### config.mk
export PLATFORM = ihp-sg13g2
export DESIGN_NAME = program_loader_flat
export DESIGN_NICKNAME = d
export VERILOG_FILES = /design/src/rtl/loader_pkg.sv /design/src/rtl/program_loader_if.sv /design/src/rtl/program_loader.sv /design/src/flat_wrapper.sv
export SDC_FILE = /design/constraint.sdc
export NUM_CORES = 1
export LEC_CHECK = 0
export BUFFER_PORTS_ARGS = -buffer_cell sg13g2_buf_1
export CAP_MARGIN = 5
export CORE_UTILIZATION = 40
export DETAILED_ROUTE_END_ITERATION = 12
export GPL_TIMING_DRIVEN = 0
export MAX_ROUTING_LAYER = Metal4
export SLEW_MARGIN = 20
export SYNTH_ARGS = -nofsm -noshare
export SYNTH_HDL_FRONTEND = slang
export SYNTH_SLANG_ARGS = --single-unit
export TNS_END_PERCENT = 30
### constraint.sdc
create_clock -name clk -period 2 [get_ports clk]
set_input_delay 0.2 -clock clk [delete_from_list [all_inputs] [get_ports clk]]
set_output_delay 0.2 -clock clk [all_outputs]
set_load 0.01 [all_outputs]
### src/rtl/loader_pkg.sv
// Shared types and constants for the program loader: FSM states, default widths
// and the word-count encoding where a count byte of zero stands for 256 words.
package loader_pkg;

  localparam int ADDR_W = 8;
  localparam int INST_W = 16;
  localparam int BYTE_W = 8;

  // The remaining-word counter is one bit wider than the address so it can hold 256.
  localparam logic [8:0] COUNT_ZERO_MEANS_256 = 9'd256;

  typedef enum logic [2:0] {
    IDLE,
    COUNT,
    HI,
    LO,
    WRITE,
    CSUM,
    DONE,
    ERR
  } state_t;

endpackage

### src/rtl/program_loader_if.sv
// Byte-stream handshake plus instruction-memory write bus of the program loader.
// The master modport is the loader itself; slave is the stream source and memory side.
interface program_loader_if #(
  parameter int ADDR_W = loader_pkg::ADDR_W,
  parameter int INST_W = loader_pkg::INST_W,
  parameter int BYTE_W = loader_pkg::BYTE_W
);

  logic [BYTE_W-1:0] byte_data;
  logic              byte_valid;
  logic              byte_ready;
  logic              imem_we;
  logic [ADDR_W-1:0] imem_addr;
  logic [INST_W-1:0] imem_wdata;

  modport master (
    input  byte_data, byte_valid,
    output byte_ready, imem_we, imem_addr, imem_wdata
  );

  modport slave (
    output byte_data, byte_valid,
    input  byte_ready, imem_we, imem_addr, imem_wdata
  );

endinterface

### src/rtl/program_loader.sv
// Loads a checksummed byte stream into instruction memory as 16-bit words and
// holds the processor in reset until a load completes with a matching XOR checksum.
module program_loader #(
  parameter int ADDR_W = loader_pkg::ADDR_W,
  parameter int INST_W = loader_pkg::INST_W,
  parameter int BYTE_W = loader_pkg::BYTE_W
) (
  input  logic              clk,
  input  logic              rst,
  input  logic              start,
  program_loader_if.master  bus,
  output logic              cpu_rst,
  output logic              busy,
  output logic              done,
  output logic              err
);

  import loader_pkg::*;

  localparam int CNT_W = ADDR_W + 1;

  state_t            state;
  logic [BYTE_W-1:0] hi_byte;
  logic [BYTE_W-1:0] acc;
  logic [CNT_W-1:0]  remaining;
  logic              xfer;

  assign xfer = bus.byte_valid && bus.byte_ready;

  // NOTE: all state and outputs update with non-blocking assignments so every
  // branch below reads the pre-edge values, exactly as the registers hold them.
  always_ff @(posedge clk) begin
    if (rst) begin
      state          <= IDLE;
      cpu_rst        <= 1'b1;
      busy           <= 1'b0;
      done           <= 1'b0;
      err            <= 1'b0;
      bus.byte_ready <= 1'b0;
      bus.imem_we    <= 1'b0;
      bus.imem_addr  <= '0;
      bus.imem_wdata <= '0;
      hi_byte        <= '0;
      acc            <= '0;
      remaining      <= '0;
    end else begin
      case (state)
        // A start from a finished load behaves exactly like a start from idle.
        IDLE, DONE, ERR: begin
          if (start) begin
            state          <= COUNT;
            busy           <= 1'b1;
            done           <= 1'b0;
            err            <= 1'b0;
            cpu_rst        <= 1'b1;
            bus.byte_ready <= 1'b1;
            bus.imem_addr  <= '0;
            acc            <= '0;
            remaining      <= '0;
          end
        end

        COUNT: begin
          if (xfer) begin
            remaining <= (bus.byte_data == '0) ? COUNT_ZERO_MEANS_256
                                               : CNT_W'(bus.byte_data);
            state     <= HI;
          end
        end

        HI: begin
          if (xfer) begin
            hi_byte <= bus.byte_data;
            acc     <= acc ^ bus.byte_data;
            state   <= LO;
          end
        end

        LO: begin
          if (xfer) begin
            acc            <= acc ^ bus.byte_data;
            bus.imem_wdata <= INST_W'({hi_byte, bus.byte_data});
            bus.imem_we    <= 1'b1;
            bus.byte_ready <= 1'b0;
            state          <= WRITE;
          end
        end

        // The address only advances when another word follows, so it never wraps.
        WRITE: begin
          bus.imem_we    <= 1'b0;
          bus.byte_ready <= 1'b1;
          remaining      <= remaining - 1'b1;
          if (remaining == CNT_W'(1)) begin
            state <= CSUM;
          end else begin
            bus.imem_addr <= bus.imem_addr + 1'b1;
            state         <= HI;
          end
        end

        CSUM: begin
          if (xfer) begin
            bus.byte_ready <= 1'b0;
            busy           <= 1'b0;
            if (bus.byte_data == acc) begin
              done    <= 1'b1;
              cpu_rst <= 1'b0;
              state   <= DONE;
            end else begin
              err     <= 1'b1;
              cpu_rst <= 1'b1;
              state   <= ERR;
            end
          end
        end

        default: state <= IDLE;
      endcase
    end
  end

endmodule

### src/flat_wrapper.sv
// flat-port wrapper written by rule: the top's interface ports become plain ports
module program_loader_flat import loader_pkg::*;
#(
  parameter int ADDR_W = loader_pkg::ADDR_W,
  parameter int INST_W = loader_pkg::INST_W,
  parameter int BYTE_W = loader_pkg::BYTE_W
)
  (clk, rst, start, cpu_rst, busy, done, err, bus_byte_data, bus_byte_valid, bus_byte_ready, bus_imem_we, bus_imem_addr, bus_imem_wdata);
  program_loader_if #(.ADDR_W(ADDR_W), .INST_W(INST_W), .BYTE_W(BYTE_W)) bus_i ();
  input  logic clk;
  input  logic rst;
  input  logic start;
  output logic cpu_rst;
  output logic busy;
  output logic done;
  output logic err;
  input wire logic [$bits(bus_i.byte_data)-1:0] bus_byte_data;
  input wire logic [$bits(bus_i.byte_valid)-1:0] bus_byte_valid;
  output wire logic [$bits(bus_i.byte_ready)-1:0] bus_byte_ready;
  output wire logic [$bits(bus_i.imem_we)-1:0] bus_imem_we;
  output wire logic [$bits(bus_i.imem_addr)-1:0] bus_imem_addr;
  output wire logic [$bits(bus_i.imem_wdata)-1:0] bus_imem_wdata;
  assign bus_i.byte_data = bus_byte_data;
  assign bus_i.byte_valid = bus_byte_valid;
  assign bus_byte_ready = bus_i.byte_ready;
  assign bus_imem_we = bus_i.imem_we;
  assign bus_imem_addr = bus_i.imem_addr;
  assign bus_imem_wdata = bus_i.imem_wdata;
  program_loader #(.ADDR_W(ADDR_W), .INST_W(INST_W), .BYTE_W(BYTE_W)) u_core (.clk(clk), .rst(rst), .start(start), .bus(bus_i), .cpu_rst(cpu_rst), .busy(busy), .done(done), .err(err));
endmodule
### ihp-sg13g2_excerpts/config.mk
# From ihp-sg13g2/config.mk (excerpt)
# The design's config.mk overrides what is set with ?=.
export DONT_USE_CELLS += \
sg13g2_lgcp_1 \
sg13g2_sighold \
sg13g2_slgcp_1 \
sg13g2_dfrbp_2
export IO_PLACER_V ?= Metal2
export IO_PLACER_H ?= Metal3
export CORE_MARGIN ?= 17.5
export PLACE_DENSITY ?= 0.65
export MIN_ROUTING_LAYER    ?= Metal2
export MAX_ROUTING_LAYER    ?= Metal5
### ihp-sg13g2_excerpts/tech.lef
# From ihp-sg13g2/lef/sg13g2_tech.lef (excerpt)
LAYER Metal1
  TYPE ROUTING ;
  DIRECTION HORIZONTAL ;
  PITCH 0.42 ;
  WIDTH 0.16 ;
END Metal1
LAYER Metal2
  TYPE ROUTING ;
  DIRECTION VERTICAL ;
  PITCH 0.48 ;
  WIDTH 0.20 ;
END Metal2
LAYER Metal3
  TYPE ROUTING ;
  DIRECTION HORIZONTAL ;
  PITCH 0.42 ;
  WIDTH 0.20 ;
END Metal3
LAYER Metal4
  TYPE ROUTING ;
  DIRECTION VERTICAL ;
  PITCH 0.48 ;
  WIDTH 0.20 ;
END Metal4
LAYER Metal5
  TYPE ROUTING ;
  DIRECTION HORIZONTAL ;
  PITCH 0.42 ;
  WIDTH 0.20 ;
END Metal5
# From ihp-sg13g2/lef/sg13g2_stdcell.lef (excerpt)
SITE CoreSite
  CLASS CORE ;
  SIZE 0.48 BY 3.78 ;
END CoreSite
### ihp-sg13g2_excerpts/setRC.tcl
# From ihp-sg13g2/setRC.tcl (excerpt)
# Resistance in kohm and capacitance in pF, per um of wire. Final timing uses extracted values instead.
set_layer_rc -layer Metal2 -resistance 2.53519E-03 -capacitance 1.69121E-04
set_layer_rc -layer Metal3 -resistance 1.54329E-03 -capacitance 1.82832E-04
set_layer_rc -layer Metal4 -resistance 6.31424E-04 -capacitance 1.66454E-04
set_layer_rc -layer Metal5 -resistance 6.84051E-04 -capacitance 8.57431E-05
set_wire_rc -signal -resistance 2.07259E-03 -capacitance 1.73072E-04
set_wire_rc -clock -resistance 2.48603E-03 -capacitance 1.44812E-04
### ihp-sg13g2_excerpts/cells.lib
/* Parts of the Liberty data used for synthesis and timing (excerpt, values as in the source).
   Cells: for some kinds of gate, the type with the most total area after synthesis of the first
   run. It also covers part of the worst setup path after synthesis of the first run. Some of that
   path's arcs have their delay table, in full. Other cells, attributes and tables are omitted. */
/* ihp-sg13g2/lib/sg13g2_stdcell_typ_1p20V_25C.lib */
library (sg13g2_stdcell_typ_1p20V_25C) {
  delay_model : table_lookup;
  capacitive_load_unit (1,pf);
  leakage_power_unit : "1pW";
  time_unit : "1ns";
  voltage_unit : "1V";
  nom_temperature : 25;
  nom_voltage : 1.2;
  operating_conditions (sg13g2_stdcell_typ_1p20V_25C) {
    process : 1;
    temperature : 25;
    voltage : 1.2;
  }
  lu_table_template (TIMING_DELAY_7x7ds1) {
    variable_1 : input_net_transition;
    variable_2 : total_output_net_capacitance;
  }
  cell (sg13g2_a21oi_1) {
    area : 9.072;
    cell_leakage_power : 114.477;
    pin (Y) {
      direction : "output";
      function : "!((A1*A2)+B1)";
    }
    pin (A1) {
      direction : "input";
      capacitance : 0.00301392;
    }
    pin (A2) {
      direction : "input";
      capacitance : 0.00304949;
    }
    pin (B1) {
      direction : "input";
      capacitance : 0.00287829;
    }
  }
  cell (sg13g2_buf_1) {
    area : 7.2576;
    pin (X) {
      direction : "output";
      function : "A";
      timing () {
        related_pin : "A";
        timing_sense : positive_unate;
        timing_type : combinational;
        cell_rise (TIMING_DELAY_7x7ds1) {
          index_1 ("0.0186, 0.0966, 0.174, 0.3294, 0.6408, 1.263, 2.5074");
          index_2 ("0.001, 0.0234, 0.039, 0.0648, 0.108, 0.18, 0.3");
          values ( \
            "0.0497009, 0.115315, 0.158891, 0.230819, 0.350969, 0.551218, 0.884669", \
            "0.0829743, 0.149228, 0.192875, 0.26469, 0.385024, 0.585176, 0.91895", \
            "0.103788, 0.170779, 0.214343, 0.286279, 0.406452, 0.606907, 0.940268", \
            "0.132908, 0.202704, 0.246186, 0.317797, 0.437829, 0.63809, 0.971759", \
            "0.172056, 0.249008, 0.292117, 0.363637, 0.483223, 0.683356, 1.01661", \
            "0.224761, 0.315172, 0.358203, 0.429152, 0.5489, 0.747993, 1.08054", \
            "0.295565, 0.406667, 0.45348, 0.525325, 0.64542, 0.845755, 1.1786" \
          );
        }
      }
    }
    pin (A) {
      direction : "input";
      capacitance : 0.00226339;
    }
  }
  cell (sg13g2_dfrbpq_1) {
    area : 48.9888;
    cell_leakage_power : 510.516;
    pin (Q) {
      direction : "output";
      function : "IQ";
      timing () {
        related_pin : "CLK";
        timing_sense : non_unate;
        timing_type : rising_edge;
        cell_rise (TIMING_DELAY_7x7ds1) {
          index_1 ("0.0186, 0.0966, 0.174, 0.3294, 0.6408, 1.263, 2.5074");
          index_2 ("0.001, 0.0234, 0.039, 0.0648, 0.108, 0.18, 0.3");
          values ( \
            "0.156312, 0.221556, 0.264872, 0.336742, 0.456284, 0.655461, 0.98727", \
            "0.193883, 0.259702, 0.303134, 0.374646, 0.494267, 0.693571, 1.02603", \
            "0.219552, 0.28525, 0.328671, 0.400172, 0.519756, 0.718981, 1.05283", \
            "0.258003, 0.323679, 0.367198, 0.438686, 0.558207, 0.75734, 1.0894", \
            "0.313349, 0.378983, 0.422406, 0.494019, 0.613563, 0.812697, 1.14462", \
            "0.389671, 0.455303, 0.498808, 0.570266, 0.689911, 0.889149, 1.22102", \
            "0.492522, 0.55849, 0.601935, 0.673454, 0.793027, 0.992345, 1.32417" \
          );
        }
      }
    }
    pin (CLK) {
      direction : "input";
      capacitance : 0.00276968;
    }
    pin (D) {
      direction : "input";
      capacitance : 0.00141962;
    }
    pin (RESET_B) {
      direction : "input";
      capacitance : 0.00508666;
    }
    ff (IQ,IQN) {
      clear : "RESET_B'";
      clocked_on : "CLK";
      next_state : "D";
    }
  }
  cell (sg13g2_nand2_1) {
    area : 7.2576;
    cell_leakage_power : 81.2456;
    pin (Y) {
      direction : "output";
      function : "!(A*B)";
    }
    pin (A) {
      direction : "input";
      capacitance : 0.00288593;
    }
    pin (B) {
      direction : "input";
      capacitance : 0.00297812;
    }
  }
  cell (sg13g2_o21ai_1) {
    area : 9.072;
    cell_leakage_power : 126.64;
    pin (Y) {
      direction : "output";
      function : "!((A1+A2)*B1)";
    }
    pin (A1) {
      direction : "input";
      capacitance : 0.00337155;
    }
    pin (A2) {
      direction : "input";
      capacitance : 0.0033406;
    }
    pin (B1) {
      direction : "input";
      capacitance : 0.00320963;
    }
  }
}
After elaboration in Yosys (flattened, before gate mapping)
Index checks and enable logic that the tools add are counted.
W data, S select, Z words.
- $add $sub $neg: 2
- bitwise gates (word level): 1
- equal/unequal tests: 19
- muxes and demuxes: 33
- reductions and logical operators: 23
- operator list (cell ; number):
    $pmux W8 S2 ; 2
    $mux W9 ; 3
    $pmux W9 S3 ; 1
    $mux W8 ; 3
    $mux W3 ; 6
    $pmux W3 S6 ; 1
    $reduce_and A3 Y1 ; 5
    $ne A2 B1 Y1 const B ; 7
    $eq A3 B3 Y1 const B ; 4
    $mux W1 ; 11
    $pmux W1 S2 ; 5
    $eq A9 B1 Y1 const B ; 1
    $sub A9 B1 Y9 const B ; 1
    $add A8 B1 Y8 const B ; 1
    $eq A8 B8 Y1 ; 1
    $logic_not A8 Y1 ; 1
    $reduce_and A4 Y1 ; 2
    $reduce_bool A2 Y1 ; 4
    $xor A8 B8 Y8 ; 1
    $eq A3 B2 Y1 const B ; 2
    $ne A2 B2 Y1 const B ; 3
    $reduce_and A2 Y1 ; 3
    $reduce_bool A3 Y1 ; 2
    $reduce_and A5 Y1 ; 1
    6 further kinds ; 7
- bits in registers: 58
- input bits: 12
- output and inout bits: 30
- word-level logic and storage cells: 90

Logic depth before layout (Yosys ltp)
Gate-level depths: netlist of the first run.
- word-level depth: 4
- gate-level depth with buffers: 8
- mapped depth without buffers: 5

Least setup slack after synthesis of the first run
No wires, ideal clock.
- kind: register to register
- start point: reg u_core.state[2]
- end point: reg u_core.bus.imem_addr[6] (netlist name)
- buffers on the path: 1
- slack: 0.837 ns
- clock period less this slack: 1.163 ns
- cell stages (with the launch flop): 6
- library setup time: 0.126 ns
- data required time: 1.874 ns
- arrival: 1.037 ns
- cells stage by stage: dfrbpq_1 -> buf_1 -> nand3_1 -> a221oi_1 -> a21o_1 -> a21oi_1
- word-level cells in the longest chain between the ends: 4
- elaborated cells on any way between the ends: 10
- those cells by class: eq/ne (5); mux (1); reduce/logical (4)
- RTL lines (element ; RTL line ; text):
    from (decl) ; program_loader.sv:22 ; state_t state;
    from (signal assigned) ; program_loader.sv:34 ; state <= IDLE;
    from (signal assigned) ; program_loader.sv:51 ; state <= COUNT;
    from (signal assigned) ; program_loader.sv:67 ; state <= HI;
    $eq A3 B3 Y1 or $logic_not A3 Y1 (tied branches) ; program_loader.sv:47 ; case (state)
    $reduce_or A3 Y1 ; program_loader.sv:47 ;
    $ne A2 B2 Y1 (no line) or $reduce_bool A2 Y1 (tied branches) ; n/a ;
    $reduce_and A3 Y1 (no line) ; n/a ;
Several ways; a longest one is shown, not always the timed one.
A chain may end at the register's enable or synchronous reset.

Worst setup path after layout of the first run
- start point: reg u_core.state[1]
- end point: reg u_core.bus.imem_wdata[3] (netlist name)
- word-level cells in the longest chain between the ends: 2
- RTL lines (element ; RTL line):
    $eq A3 B2 Y1 ; program_loader.sv:47
    $reduce_and A2 Y1 (no line) ; n/a
No other way between the ends.

Use of the excerpt's cells after synthesis of the first run
- cells by type (cell ; number ; area (sq um)):
    dfrbpq_1 ; 58 ; 2841.4
    a21oi_1 ; 51 ; 462.7
    nand2_1 ; 60 ; 435.5
    o21ai_1 ; 26 ; 235.9
    buf_1 ; 13 ; 94.3
    other types (25) ; 147 ; 1474.7
    total ; 355 ; 5544.4

Cell delays on the worst setup path before layout of the first run
No wires, ideal clock.
- kind: register to register
- launch clock arrival: 0.0000 ns
- arcs (cell ; arc ; edges ; input slew (ns) ; load (pF) ; cell delay (ns) ; output arrival (ns)):
    dfrbpq_1 ; CLK -> Q ; rise -> rise ; 0.0000 ; 0.0138 ; 0.1846 ; 0.1846
    buf_1 ; A -> X ; rise -> rise ; 0.0663 ; 0.0299 ; 0.1542 ; 0.3388
    nand3_1 ; B -> Y ; rise -> fall ; 0.1300 ; 0.0148 ; 0.1790 ; 0.5177
    a221oi_1 ; B2 -> Y ; fall -> rise ; 0.1513 ; 0.0170 ; 0.2980 ; 0.8157
    a21o_1 ; A2 -> X ; rise -> rise ; 0.2820 ; 0.0030 ; 0.1741 ; 0.9898
    a21oi_1 ; A1 -> Y ; rise -> fall ; 0.0336 ; 0.0014 ; 0.0469 ; 1.0368
- arrival: 1.0368 ns
- data required time: 1.8742 ns
- slack: 0.8374 ns

==> run summary, run 1 <==
top cell type by total area after synthesis -> dfrbpq_1
Vias/cell -> 5.62
CP Launch Type -> flip-flop
predominant post-synthesis flop cell -> dfrbpq_1
main combinational cell family by area after synthesis -> simple AND/OR/NAND/NOR gates
H-tree Lvls -> 4
Simple-Gate Fraction of Synth Area -> 0.222
Flop pwr share -> 0.535
Hold-fix buffers, CTS -> 0
failing checks -> max-fanout violations
post-synth top area share -> 0.512
largest net degree at the start of global routing -> 17
clock slew at reported path FFs -> 30 ps
crit share post-route -> 0.838
Hold Crit Start -> rst
power density over cell area -> 460 nW/µm²
Largest delay share family, worst path -> simple AND/OR/NAND/NOR gates
# IOs -> 42
flops & latches, synth -> 58
DIE HEIGHT -> 153 µm
post-synthesis mux area share -> 0.00982
R2R depth -> 10
first-pass GRT wire length -> 17200 µm
Setup Total Neg Slack -> 0 ps
hold depth -> 3
largest stage delay on the critical path -> 280 ps
Antenna Cells -> 0
Initial Utilization -> 0.417
post-synthesis xor/xnor area fraction -> 0.0340
crit path cell chain -> buf_8, nor2b_1, and2_1, buf_2, buf_1, nand2_1, buf_2, buf_1, nand2_1, a21oi_1
P_int -> 2.44 mW
DRC errors left -> 0
P_leak -> 430 nW
top cells by count, synth -> nand2_1 (60), dfrbpq_1 (58), a21oi_1 (51), nor2_1 (27), o21ai_1 (26)
synth unique cells -> 30
reg2reg start -> u_core.state[1]
status -> complete, but fails checks
Hold Path Class -> in2reg
initial antenna violation count -> 0
Worst Path Buf+Inv -> 5
Syn-to-layout area delta -> 22.7%
max-fanout violation count -> 1
CTS Buffer Depth -> 2
top cells by area, synth -> dfrbpq_1 (51%), a21oi_1 (8.3%), nand2_1 (7.9%)
Sw Ratio -> 0.218
cell area after synthesis -> 5540 µm²
WP data required -> 2210 ps
max cap viols -> 0
Synth Warn # -> 1
maximum vdd ir drop -> 8150 µV
die area -> 23300 µm²
final setup fails -> 0
Antenna Nets Post-Route -> 0
worst slew pin tran -> 384 ps
Critical Path End Type -> flip-flop
Tot Pwr -> 3.13 mW
GRT Util Overall -> 0.0917
Num CTS Buffers -> 17
worst path arrival time -> 1890 ps
max-slew violations -> 0
Crit Path Max Fanout -> 8
Rows -> 30
synthesized instance count -> 355
sequential area share after synthesis -> 0.512
n_taps -> 0
skew final -> 5.42 ps
postcts setup bufs -> 0
compound-cell area share of the yosys netlist -> 0.177
Clk pwr share -> 0.308
min Tclk post-route -> 1680 ps
Hold Path End -> u_core.state[2]
DR WL/cell -> 22.0 µm
leading cell type by number of instances after synthesis -> nand2_1
GR Overflow Total -> 0
unrepaired setup endpoints after global routing -> false
Gate power share -> 0.156
drt initial violations -> 144
worst skew pair latency -> 330 ps
Reg-to-Reg End -> u_core.bus.imem_wdata[3]
share of layout cells above drive strength 1 -> 0.0548
CP max-delay cell -> nand2_1
crit path kind -> reg2reg
Routed WL -> 10900 µm
core footprint -> 13300 µm²
via count -> 2770
CTS root buffer -> buf_4
Synth Area per Inst -> 15.6 µm²
Placer Congestion -> 0.546
PortBufs -> 41
Max Freq -> 0.596 GHz
Layout Nets -> 501
drt first pass iters -> 4
vias in the first global route -> 2756
CTS tree -> built
R2R Setup Slk -> 320 ps
HPWL after DPL -> 8120 µm
fillers -> 781
CTS sink cnt -> 58
final hold vios -> 0
net switching power -> 0.683 mW
slew margin rel. -> 0.847
die width -> 153 µm
CTS resizes -> 0
[tightest hold or removal path, stage by stage]
cell	delay (ps)
buf_1	70
inv_1	70
and2_1	80
[area by class of cell]
| cell class | instances | area (µm²) | share of cell area |
|---|---|---|---|
| Sequential cell | 58 | 2840 | 0.418 |
| Clock buffer | 17 | 392 | 0.0576 |
| Multi-Input combinational cell | 263 | 2450 | 0.361 |
| Tie cell | 58 | 421 | 0.0619 |
| Buffer | 20 | 172 | 0.0253 |
| Timing Repair Buffer | 58 | 421 | 0.0619 |
| Clock inverter | 6 | 32.7 | 0.00480 |
| Inverter | 13 | 70.8 | 0.0104 |
[power groups by stage]
stage	registers, mW	clock network, mW	logic, mW
floorplan	1.69	0	0.347
global placement	1.69	0	0.452
detailed placement	1.69	0	0.482
CTS	1.67	0.983	0.484
global route	1.68	1.04	0.539
finish	1.67	0.964	0.489
[placed cells by master (no fill, tap or decap)]
cell	Yosys	routed
and4_1	2	2
buf_4	0	1
a221oi_1	4	4
and3_1	1	1
a21oi_1	51	51
inv_1	13	19
nor3_1	11	11
buf_2	6	6
or2_1	5	5
nand3_1	10	10
nand4_1	1	1
buf_8	1	17
or3_1	1	1
a21o_1	9	9
nand2b_1	1	1
and2_1	10	10
nor2_1	27	27
nor2_2	2	2
xnor2_1	5	5
buf_1	13	71
nand3b_1	1	1
nand2_1	60	60
dfrbpq_1	58	58
mux2_1	3	3
tiehi	1	58
xor2_1	8	8
nor4_1	8	8
o21ai_1	26	26
nor2b_1	6	6
nor4_2	1	1
a22oi_1	10	10
[stage by stage]
| step | hold WS (ps) | cell area, µm² | instances | util | setup slack, ps |
|---|---|---|---|---|---|
| 6_report | 126 | 6800 | 493 | 0.512 | 323 |
| 5_1_grt | 127 | 6800 | 493 | 0.512 | 155 |
| 4_1_cts | 119 | 6800 | 493 | 0.512 | 303 |
| 3_5_place_dp | 286 | 6380 | 470 | 0.480 | 321 |
| 3_3_place_gp | 279 | 6260 | 453 | 0.471 | 578 |
| 2_1_floorplan | 273 | 5960 | 412 | - | 837 |
[cell families after synthesis]
family	Yosys count
AO/OA/AOI/OAI	100
multiplexers	3
other	1
buffers and inverters	33
XOR/XNOR	13
AND/OR/NAND/NOR	147
flip-flops	58
[per-layer routing]
layer	routed length, µm	part of all wire	GRT usage	up-vias
Metal1	-	-	-	1483
Metal2	6130	0.56	0.177	1235
Metal3	4470	0.41	0.0965	52
Metal4	255	0.023	0.000589	0
Metal5	0	0	-	-
[sequential cells by signal, indices dropped and copies added (netlist names), 3 cells and up]
register               flops
u_core.acc                 8
u_core.bus.imem_addr       8
u_core.bus.imem_wdata     16
u_core.hi_byte             8
u_core.remaining           9
u_core.state               3
[how the worst max path moves through the flow]
stage,endpoint,slack [ps],startpoint,cells past startpoint
after CTS,u_core.bus.imem_wdata[8],300,u_core.state[1],10
after global routing,u_core.bus.imem_wdata[2],160,u_core.state[1],10
final,u_core.bus.imem_wdata[3],320,u_core.state[1],10
after floorplan,u_core.bus.imem_addr[6],840,u_core.state[2],5
after global placement,u_core.bus.imem_wdata[7],580,u_core.state[1],8
after detailed placement,u_core.bus.imem_wdata[7],320,u_core.state[1],10
Power figures use the tool's default switching activity.
==> run 2: changes to the inputs <==
Clock period 2 ns to 1.4 ns, I/O delays scaled along.
==> run 2 against run 1 <==
Against the previous run: the run still ends with max-fanout violations unresolved; largest cell class unchanged; via count is 0.54% lower; first-iteration DRC count down 4.9%; sequential power increased by 43%; non-clock buffer count up 4; fmax increased by 27%; global-route usage is 0.089 points higher; hold slack worse by 60 ps; worst setup slack worse by 240 ps; sequential share of layout area shrank 0.63 points; register-to-register slack worse by 240 ps; largest power group unchanged; sequential cell count is the same; critical endpoint is now u_core.state[0]; utilization up 0.82 points.
==> run summary, run 2 (synthesized netlist as in run 1, its figures left out) <==
CP Launch Type -> flip-flop
Rows -> 30 (unchanged)
P_leak -> 425 nW (-1.2%)
largest net degree at the start of global routing -> 17 (unchanged)
Initial Utilization -> 0.417 (unchanged)
Num CTS Buffers -> 17 (unchanged)
share of layout cells above drive strength 1 -> 0.0946 (+0.0398)
die area -> 23300 µm² (unchanged)
CP max-delay cell -> mux2_1
crit path cell chain -> buf_8, buf_1, buf_2, nor2b_2, a22oi_1, o21ai_1, mux2_1, nor4_1
FF/Latch Area -> 2840 µm² (about the same)
max cap viols -> 0 (unchanged)
failing checks -> max-fanout violations
largest stage delay on the critical path -> 210 ps (-70 ps)
crit path kind -> reg2reg
Worst Path Buf+Inv -> 3 (-2)
first-pass GRT wire length -> 17400 µm (+1.0%)
Layout Nets -> 505 (+0.80%)
Critical Path End Type -> flip-flop
slew margin rel. -> 0.867 (+0.0199)
crit share post-route -> 0.940 (+0.101)
Setup Total Neg Slack -> 0 ps (unchanged)
wire length on Metal4 -> 205 µm (-20%)
H-tree Lvls -> 4 (unchanged)
commonest non-fill, non-tap cell in the layout -> buf_1
wl on Metal2 -> 6430 µm (+4.9%)
initial antenna violation count -> 0 (unchanged)
worst slew pin tran -> 334 ps (-50.0 ps)
WL Metal3 -> 4460 µm (-0.22%)
area of placed instances -> 6380 µm² (unchanged)
cell area after layout -> 6910 µm² (+1.6%)
Antenna Cells -> 0 (unchanged)
worst skew pair latency -> 340 ps (about the same)
DRC errors left -> 0 (unchanged)
CTS tree -> built
WP data required -> 1580 ps (-630 ps)
CTS root buffer -> buf_4
die width -> 153 µm (unchanged)
max reg flops -> 16 (unchanged)
Hold-fix buffers, CTS -> 0 (unchanged)
setup ws final -> 84.3 ps (-239 ps)
DP Worst Slack -> -279 ps (-600 ps)
largest reg by FF count -> u_core.bus.imem_wdata
skew final -> 5.31 ps (-0.110 ps)
power density over cell area -> 656 nW/µm² (+43%)
DIE HEIGHT -> 153 µm (unchanged)
Syn-to-layout area delta -> 24.7%
final hold vios -> 0 (unchanged)
clock slew at reported path FFs -> 30 ps (about the same)
Crit Path Max Fanout -> 8 (unchanged)
Placer Congestion -> 0.546 (unchanged)
worst path arrival time -> 1500 ps (-390 ps)
# IOs -> 42 (unchanged)
n_taps -> 0 (unchanged)
maximum vdd ir drop -> 11700 µV (+44%)
Max Freq -> 0.760 GHz (+27%)
Hold Path Class -> in2reg
max-fanout violation count -> 1 (unchanged)
final setup fails -> 0 (unchanged)
PortBufs -> 41 (unchanged)
commonest non-fill, non-tap cells in the layout -> buf_1 (63), nand2_1 (58), tiehi (58), dfrbpq_1 (57), a21oi_1 (51)
fillers -> 781 (unchanged)
status -> complete, but fails checks
CTS Buffer Depth -> 2 (unchanged)
unrepaired setup endpoints after global routing -> true
Routed WL -> 11100 µm (+2.2%)
via count -> 2755 (-0.54%)
drt initial violations -> 137 (-4.9%)
Tot Pwr -> 4.54 mW (+45%)
vias in the first global route -> 2773 (+0.62%)
Vias/cell -> 5.54 (-1.3%)
area of the multi-input gates -> 2480 µm² (+0.96%)
Hold Slack -> 65.9 ps (-60.4 ps)
drt first pass iters -> 4 (unchanged)
Antenna Nets Post-Route -> 0 (unchanged)
HPWL after DPL -> 8120 µm (unchanged)
max-slew violations -> 0 (unchanged)
min Tclk post-route -> 1320 ps (-361 ps)
CTS sink cnt -> 58 (unchanged)
Largest delay share family, worst path -> buffers and inverters
GRT Util Overall -> 0.0926 (+0.000887)
biggest registers after layout -> u_core.bus.imem_wdata x16, u_core.remaining x9
core footprint -> 13300 µm² (unchanged)
DR WL/cell -> 22.3 µm (+1.4%)
GR Overflow Total -> 0 (unchanged)
run 2: through the flow:
step	util	std cells
after CTS	0.517	497
after floorplan	-	412
final	0.520	497
after detailed placement	0.480	470
after global routing	0.520	497
after global placement	0.471	453
run 2: worst min-delay path: stages:
cell and delay, ps:
buf_1 70, inv_1 70, and2_1 80
run 2: layout make-up:
cell class | count | area share
Buffer | 18 | 0.0241
Clock buffer | 17 | 0.0567
Clock inverter | 6 | 0.00472
Inverter | 13 | 0.0102
Multi-Input combinational cell | 263 | 0.358
Sequential cell | 58 | 0.411
Tie cell | 58 | 0.0609
Timing Repair Buffer | 64 | 0.0738
run 2: path summary, 6_finish.rpt:
check / end / depth (start not counted) / slack, ps / start
worst min register to register: u_core.bus.imem_wdata[12] / 2 / 290 / u_core.bus.imem_wdata[12]
worst max register to register: u_core.state[0] / 8 / 80 / u_core.state[1]
worst min-delay path: u_core.state[2] / 3 / 70 / rst
worst max-delay path: u_core.state[0] / 8 / 80 / u_core.state[1]
run 2: what timing repair did:
action / in CTS / in global routing
gates cloned: 0 / 0
setup endpoints to repair: 39 / 38
endpoints found under the hold margin: 0 / 0
resized for setup: 11 / 14
setup buffers: 4 / 2
pin swaps: 2 / 1
run 2: metal layers:
| layer | up-vias | global-route usage | share of wire |
|---|---|---|---|
| Metal3 | 41 | 0.0963 | 0.40 |
| Metal5 | - | - | 0 |
| Metal2 | 1221 | 0.180 | 0.58 |
| Metal4 | 0 | 0.000589 | 0.018 |
| Metal1 | 1493 | - | - |
run 2: power by group:
group | internal [mW] | switching [mW]
clock | 0.873 | 0.510
sequential | 2.35 | 0.0410
combinational | 0.313 | 0.448
total | 3.54 | 0.999
==> run 3: changes to the inputs <==
Settings changed: BUFFER_PORTS_ARGS -buffer_cell sg13g2_buf_1 to default, DONT_BUFFER_PORTS from default to 1.
==> run 3 against run 2 <==
Against the previous run: the run still ends with max-fanout violations unresolved; sequential power about the same; clock skew is 0.51 ps higher; worst setup slack gained 1.8 ps; cell count decreased by 5.8%; first-iteration DRC count grew 19%.
==> run summary, run 3 (synthesized netlist as in run 1, its figures left out) <==
max cap viols -> 0 (unchanged)
Flop pwr share -> 0.531 (+0.004)
cell area after layout -> 6800 µm² (-1.6%)
Routed WL -> 11200 µm (+1.2%)
power density over cell area -> 665 nW/µm² (+1.4%)
Max Freq -> 0.761 GHz (+0.14%)
Antenna Cells -> 0 (unchanged)
slew margin rel. -> 0.890 (+0.0229)
DRC errors left -> 0 (unchanged)
max-slew violations -> 0 (unchanged)
status -> complete, but fails checks
commonest non-fill, non-tap cell in the layout -> nand2_1
Sw Ratio -> 0.214 (-0.00587)
CP dominant cell by count -> buf_2
die width -> 153 µm (unchanged)
worst path arrival time -> 1520 ps (+20 ps)
crit share post-route -> 0.939 (-0.00129)
failing checks -> max-fanout violations
CP max-delay cell -> dfrbpq_1
H-tree Lvls -> 4 (unchanged)
Vias/cell -> 5.94 (+7.2%)
Hold Path End -> u_core.acc[4]
unrepaired setup endpoints after global routing -> false
clock slew at reported path FFs -> 30 ps (about the same)
vias in the first global route -> 2737 (-1.3%)
Clk pwr share -> 0.301 (-0.004)
crit path kind -> reg2reg
max-fanout violation count -> 1 (unchanged)
HPWL after DPL -> 7770 µm (-4.4%)
Crit Path Max Fanout -> 8 (unchanged)
Hold Slack -> 12.6 ps (-53.3 ps)
reg2reg start -> u_core.state[1]
net switching power -> 0.969 mW (-2.9%)
CTS tree -> built
GRT Util Overall -> 0.0941 (+0.00148)
Layout Nets -> 476 (-5.7%)
Reg-to-Reg End -> u_core.bus.imem_wdata[4]
P_int -> 3.56 mW (+0.49%)
Placer Congestion -> 0.543 (-0.59%)
largest stage delay on the critical path -> 190 ps (-20 ps)
Hold Path Class -> in2reg
largest reg by FF count -> u_core.bus.imem_wdata
DR WL/cell -> 24.0 µm (+7.5%)
R2R depth -> 10 (+2)
CTS root buffer -> buf_4
final hold vios -> 0 (unchanged)
Antenna Nets Post-Route -> 0 (unchanged)
crit path cell chain -> buf_8, nor2b_2, nand2_1, buf_2, buf_2, nor2_2, buf_2, buf_2, nand2_1, a21oi_1
GR Overflow Total -> 0 (unchanged)
core footprint -> 13300 µm² (unchanged)
Critical Path End Type -> flip-flop
die area -> 23300 µm² (unchanged)
worst slew pin tran -> 276 ps (-57.5 ps)
n_taps -> 0 (unchanged)
share of layout cells above drive strength 1 -> 0.0940 (-0.000550)
drt initial violations -> 163 (+19%)
worst skew pair latency -> 330 ps (about the same)
largest net degree at the start of global routing -> 17 (unchanged)
area of placed instances -> 6080 µm² (-4.7%)
Gate power share -> 0.168 (about the same)
max reg flops -> 16 (unchanged)
P_leak -> 432 nW (+1.8%)
CTS sink cnt -> 58 (unchanged)
Initial Utilization -> 0.417 (unchanged)
drt first pass iters -> 4 (unchanged)
CTS Buffer Depth -> 2 (unchanged)
PortBufs -> 0 (-100%)
hold depth -> 3 (unchanged)
Rows -> 30 (unchanged)
CP Launch Type -> flip-flop
first-pass GRT wire length -> 17500 µm (+0.49%)
min Tclk post-route -> 1310 ps (-1.80 ps)
Num CTS Buffers -> 17 (unchanged)
skew final -> 5.82 ps (+0.509 ps)
Hold Crit Start -> bus_byte_data[4]
biggest registers after layout -> u_core.bus.imem_wdata x16, u_core.remaining x9
# IOs -> 42 (unchanged)
WP data required -> 1600 ps (+20 ps)
final setup fails -> 0 (unchanged)
Syn-to-layout area delta -> 22.6%
maximum vdd ir drop -> 8150 µV (-31%)
R2R Setup Slk -> 90 ps (about the same)
DIE HEIGHT -> 153 µm (unchanged)
via count -> 2780 (+0.91%)
commonest non-fill, non-tap cells in the layout -> nand2_1 (59), tiehi (58), dfrbpq_1 (57), a21oi_1 (51)
initial antenna violation count -> 0 (unchanged)
[run 3: cell type report]
cell class / instances / area (µm²)
Inverter: 13 / 72.6
Buffer: 20 / 181
Timing Repair Buffer: 33 / 379
Multi-Input combinational cell: 263 / 2480
Fill cell: 790 / 6480
Clock inverter: 6 / 32.7
Tie cell: 58 / 421
Clock buffer: 17 / 392
Sequential cell: 58 / 2840
[run 3: per-layer routing]
metal   up-vias  GRT usage  wire length, µm  part of all wire
Metal3       69     0.0998             4600              0.41
Metal5        -          -                0                 0
Metal2     1273      0.180             6130              0.55
Metal1     1438          -                -                 -
Metal4        0   0.000981              498             0.044
[run 3: worst max-delay path by stage]
stage	slack, ps	start	endpoint	depth (start not counted)
floorplan	240	u_core.state[2]	u_core.bus.imem_addr[6]	5
global placement	-20	u_core.state[1]	u_core.bus.imem_wdata[7]	8
detailed placement	-300	u_core.state[1]	u_core.bus.imem_wdata[4]	10
CTS	-30	u_core.state[1]	u_core.bus.imem_wdata[4]	10
global route	0.6	u_core.state[1]	u_core.bus.imem_wdata[7]	10
finish	90	u_core.state[1]	u_core.bus.imem_wdata[4]	10
[run 3: power by group through the flow]
stage | logic (mW) | registers, mW | clock network (mW)
2_1_floorplan | 0.495 | 2.41 | 0
6_report | 0.759 | 2.40 | 1.36
5_1_grt | 0.834 | 2.41 | 1.48
3_5_place_dp | 0.648 | 2.42 | 0
4_1_cts | 0.697 | 2.40 | 1.40
3_3_place_gp | 0.605 | 2.42 | 0
[run 3: critical path: cells and delay by family, from the launching register on]
family	cells	cell delay (ps)
buffers and inverters	5	550
and+or+nand+nor	4	390
DFF	1	190
AOI/OAI and AO/OA	1	80
[run 3: what timing repair did]
item                                    CTS  global route
endpoints found under the setup margin   33            40
resized for setup                         8            13
setup buffers                             3             2
endpoints found under the hold margin    30             4
pin swaps                                 2             2
hold buffers                              9             2
gates cloned                              0             0
[run 3: stage by stage]
| stage | std cells | setup slack (ps) | utilization | TNS (ps) | total power, mW |
|---|---|---|---|---|---|
| 6_report | 468 | 86.1 | 0.512 | 0 | 4.53 |
| 5_1_grt | 468 | 0.552 | 0.512 | 0 | 4.72 |
| 4_1_cts | 464 | -31.2 | 0.504 | -104 | 4.50 |
| 3_5_place_dp | 429 | -296 | 0.458 | -4260 | 3.07 |
| 3_3_place_gp | 412 | -22.5 | 0.449 | -177 | 3.03 |
| 2_1_floorplan | 412 | 237 | - | 0 | 2.91 |
